### src/rtl/uart_tx_8n1.sv
// rtl/uart_tx_8n1.sv - 8N1 UART transmitter with valid/ready byte input and one-deep holding register
module uart_tx_8n1 #(
  parameter int CLKS_PER_BIT = 4,
  parameter int DATA_BITS    = 8
) (
  input  logic                 clk,
  input  logic                 rst_n,
  input  logic [DATA_BITS-1:0] in_data,
  input  logic                 in_valid,
  output logic                 in_ready,
  output logic                 txd,
  output logic                 busy,
  output logic                 tx_done
);
  localparam int BW = $clog2(CLKS_PER_BIT);
  localparam int IW = $clog2(DATA_BITS);

  typedef enum logic [1:0] {IDLE, START, DATA, STOP} state_t;

  state_t               state_q, state_d;
  logic [BW-1:0]        baud_q, baud_d;
  logic [IW-1:0]        bit_q, bit_d;
  logic [DATA_BITS-1:0] shift_q, shift_d;
  logic [DATA_BITS-1:0] hold_q, hold_d;
  logic                 hold_full_q, hold_full_d;
  logic                 txd_q, txd_d;
  logic                 busy_q, busy_d;
  logic                 tx_done_q, tx_done_d;
  logic                 accept, baud_last, bit_last;

  assign in_ready = !hold_full_q;
  assign txd      = txd_q;
  assign busy     = busy_q;
  assign tx_done  = tx_done_q;

  always_comb begin
    state_d     = state_q;
    baud_d      = baud_q;
    bit_d       = bit_q;
    shift_d     = shift_q;
    hold_d      = hold_q;
    hold_full_d = hold_full_q;
    accept      = in_valid && !hold_full_q;
    baud_last   = (baud_q == BW'(CLKS_PER_BIT - 1));
    bit_last    = (bit_q == IW'(DATA_BITS - 1));

    case (state_q)
      IDLE: begin
        if (hold_full_q) begin
          shift_d     = hold_q;
          hold_full_d = 1'b0;
          state_d     = START;
          baud_d      = '0;
        end else if (accept) begin
          shift_d = in_data;
          state_d = START;
          baud_d  = '0;
        end
      end
      START: begin
        if (baud_last) begin
          state_d = DATA;
          baud_d  = '0;
          bit_d   = '0;
        end else begin
          baud_d = baud_q + BW'(1);
        end
      end
      DATA: begin
        if (baud_last) begin
          baud_d  = '0;
          shift_d = shift_q >> 1;
          if (bit_last) begin
            state_d = STOP;
          end else begin
            bit_d = bit_q + IW'(1);
          end
        end else begin
          baud_d = baud_q + BW'(1);
        end
      end
      STOP: begin
        if (baud_last) begin
          baud_d = '0;
          if (hold_full_q) begin
            shift_d     = hold_q;
            hold_full_d = 1'b0;
            state_d     = START;
          end else begin
            state_d = IDLE;
          end
        end else begin
          baud_d = baud_q + BW'(1);
        end
      end
      default: state_d = IDLE;
    endcase

    // Accepts outside IDLE park in hold; this overrides the STOP-end handling above.
    if (accept && state_q != IDLE) begin
      hold_d      = in_data;
      hold_full_d = 1'b1;
    end

    txd_d     = (state_d == START) ? 1'b0 : (state_d == DATA) ? shift_d[0] : 1'b1;
    busy_d    = (state_d != IDLE);
    tx_done_d = (state_d == STOP) && (baud_d == BW'(CLKS_PER_BIT - 1));
  end

  always_ff @(posedge clk) begin
    if (!rst_n) begin
      state_q     <= IDLE;
      baud_q      <= '0;
      bit_q       <= '0;
      shift_q     <= '0;
      hold_q      <= '0;
      hold_full_q <= 1'b0;
      txd_q       <= 1'b1;
      busy_q      <= 1'b0;
      tx_done_q   <= 1'b0;
    end else begin
      state_q     <= state_d;
      baud_q      <= baud_d;
      bit_q       <= bit_d;
      shift_q     <= shift_d;
      hold_q      <= hold_d;
      hold_full_q <= hold_full_d;
      txd_q       <= txd_d;
      busy_q      <= busy_d;
      tx_done_q   <= tx_done_d;
    end
  end
endmodule
### config.mk
export PLATFORM = asap7
export DESIGN_NAME = uart_tx_8n1
export DESIGN_NICKNAME = d
export VERILOG_FILES = /design/src/rtl/uart_tx_8n1.sv
export SDC_FILE = /design/constraint.sdc
export NUM_CORES = 1
export LEC_CHECK = 0
export BUFFER_PORTS_ARGS = -buffer_cell BUFx2_ASAP7_75t_R
export CORE_ASPECT_RATIO = 0.75
export CORE_MARGIN = 3
export CORE_UTILIZATION = 58
export CORNER = TC
export DETAILED_ROUTE_END_ITERATION = 10
export PLACE_DENSITY = 0.81
export RECOVER_POWER = 50
export SYNTH_ARGS = -nofsm -noshare
export SYNTH_HDL_FRONTEND = slang
export SYNTH_SLANG_ARGS = --single-unit
### constraint.sdc
# times in ps, capacitances in fF
create_clock -name clk -period 345 [get_ports clk]
set_input_delay 69 -clock clk [delete_from_list [all_inputs] [get_ports clk]]
set_output_delay 69 -clock clk [all_outputs]
set_load 10 [all_outputs]
==> run metrics <==
Mapped Cells 153; post-layout minimum cycle time 294 ps; fraction of final layout cells sized beyond drive strength 1 0.327; drt pass-1 iters 3; total congestion overflow 0; fin. max-slew vios 0; number of distinct standard cells referenced by the synthesized netlist 28; Crit path required time 383 ps; number of antenna cells inserted 0; starting DRC count in detailed routing 79; register bit count reported by yosys 27; half-perimeter wire length after placement 271 microns; clock tree from TritonCTS done; Port Buf Inserts 14; Fmax achieved 3400 MHz; Routed wire per std cell 1.74 microns; final routed DRC violation total 0; worst-case register-to-register setup slack 51 ps; start-to-end type of the worst setup path reg -> reg; cell types with the largest area share after synthesis DFFHQNx1 39%, OA211x2 6.9%, NAND2x1 6.0%; static leakage power 17.5 nW; area occupied by multi-input gates 10.2 sq um; nets 174; # placed instances 194; biggest cell delay along the critical path 86 ps; endpoint type of the worst setup path register; number of H-tree levels 1; Setup crit start kind register; cell taking the most area after synthesis DFFHQNx1; worst-skew pair later-pin latency 50 ps; period utilisation layout 0.852; count of placed standard cells in the final layout, fillers left out 198; Hold Path Origin in_data[3]; worst max-slew margin expressed relative to the limit 0.564; CTS-repair resized insts 0; number of max-cap violations 0; worst-margin pin slew 139 ps; number of clock buffers inserted by TritonCTS 3; combined area of all synthesized cells 20.3 sq um; most frequent standard cell in the layout excluding fill and tap cells DFFHQNx1; Clock Tree Buf Depth 2; area of the die 143 sq um; via count of the first global-routing pass 1155; Routability Congestion 0.476; buffer count from post-CTS setup fixing 0; worst hold path stage count 2; FILL cells 191; crit-path max FO 16; number of core rows 18; FF-to-FF Start state_q[1]; arrival time reported for the critical path endpoint 332 ps; share of Yosys cell area claimed by the top area cell type 0.388; Std-Cell Core Area 33.1 sq um; DRT antenna net count 0; IR drop worst, VDD 0.00259 V; Hold Crit Endpoint hold_q[3]; flip-flop cell with the highest count after synthesis DFFHQNx1; status finished clean; clock-pin slew of the registers on the worst-case setup and hold paths 43 ps; syn_nets 164; Power Density 8170 mW/mm^2; worst reg2reg path endpoint hold_q[5]; share of flip-flops with an asynchronous set or reset after synthesis 0; initial cell density of the core 0.613; first-pass GRT wire length 542 microns; Die Height 11.1 microns; commonest non-fill, non-tap cells in the layout 27 x DFFHQNx1, 20 x INVx1, 19 x BUFx2, 15 x NAND2x1, 12 x OA211x2; Hold-fix buffers, CTS 0; Hold/Removal Path Class in -> reg; total via count in the routed design 1362; cell count of the worst reg-to-reg path 4; pin count of the biggest net entering global routing 25; endpoints failing hold 0; total length of routed wires 344 microns; global-route total usage across every layer 0.0292; setup repair after global routing missed its margin false; sink count of the clock tree 27; summed negative setup slack over all endpoints 0 ps; Clock Tree Root BUFx2; final worst clock skew 4.23 ps; horizontal die dimension 12.8 microns; Warnings, synthesis 1; number of endpoints failing setup at the final stage 0; Area growth syn-to-layout 5.46%; sequential-to-total area share from yosys stat 0.388; Slowest-stage cell, CP NAND3x1; vias per std cell 6.88; Sequential Area 7.87 sq um; cells along the critical path BUFx2 -> NAND2x1 -> NAND3x1 -> OA211x2; Post-Synthesis Mean Instance Area 0.133 sq um; count of pins on the block boundary 15
routing by layer:
| metal | vias to the layer above | track usage | share of wire | wire length, microns |
|---|---|---|---|---|
| M7 | - | 0 | 0 | 0 |
| M6 | 0 | 0 | 0 | 0 |
| M5 | 0 | 0.0103 | 0.041 | 14 |
| M4 | 7 | 0.0203 | 0.14 | 47 |
| M3 | 87 | 0.0466 | 0.41 | 141 |
| M2 | 725 | 0.0667 | 0.41 | 140 |
| M1 | 543 | - | - | - |
report_power, final:
part | internal, mW | switching [mW]
Clock | 0.0119 | 0.0265
Sequential | 0.0988 | 0.00516
Combinational | 0.0144 | 0.0179
cells by family after synthesis:
kind of cell,after synthesis,synth area share
buf+inv,30,0.0978
flops,27,0.388
xor+xnor,2,0.0158
compound gates,46,0.271
simple gates,48,0.227
through the flow:
step / total power, mW / hold WS [ps] / instance area, sq um / setup WS (ps) / util
after CTS: 0.176 / 43.3 / 21.6 / 62.3 / 0.654
after global placement: 0.141 / 74.2 / 21.3 / 81.6 / 0.645
after detailed placement: 0.141 / 75.6 / 21.3 / 74.8 / 0.645
after global routing: 0.179 / 41.0 / 21.4 / 42.6 / 0.647
final: 0.175 / 43.8 / 21.4 / 51.2 / 0.647
after floorplan: 0.138 / 71.4 / 20.3 / 50.5 / -
cells in the mapped netlist, types with 2 or more instances:
master,n
AND2x2,7
BUFx6f,5
OA21x2,11
OR3x1,8
AO22x1,7
AND4x1,4
INVx1,20
OA211x2,12
AOI21x1,3
DFFHQNx1,27
AND3x1,2
BUFx2,4
NAND2x1,14
OAI22x1,6
AO21x1,3
NOR2x1,8
registers in the layout, summed over array words and instances (netlist names):
name,flops
txd,1
hold_full_q,1
tx_done,1
busy,1
bit_q,3
shift_q,8
hold_q,8
baud_q,2
state_q,2
critical path: cells and delay by family, from the launching register on:
kind / cells / cell delay, ps
flops: 1 / 62
simple gates: 2 / 127
buf+inv: 1 / 38
compound gates: 1 / 50
how the worst max path moves through the flow:
stage                     start         to  slack, ps
floorplan           hold_full_q        txd         51
global route         state_q[1]  hold_q[0]         43
finish               state_q[1]  hold_q[5]         51
CTS                 hold_full_q   in_ready         62
global placement    hold_full_q        txd         82
detailed placement  hold_full_q        txd         75
cell type report:
class,instances,area share
Timing Repair Buffer,15,0.0511
Clock buffer,4,0.0136
Sequential cell,27,0.368
Inverter,20,0.0409
Tap cell,36,0.0491
Multi-Input combinational cell,96,0.477
No activity file was read; power rests on OpenSTA's default activity.
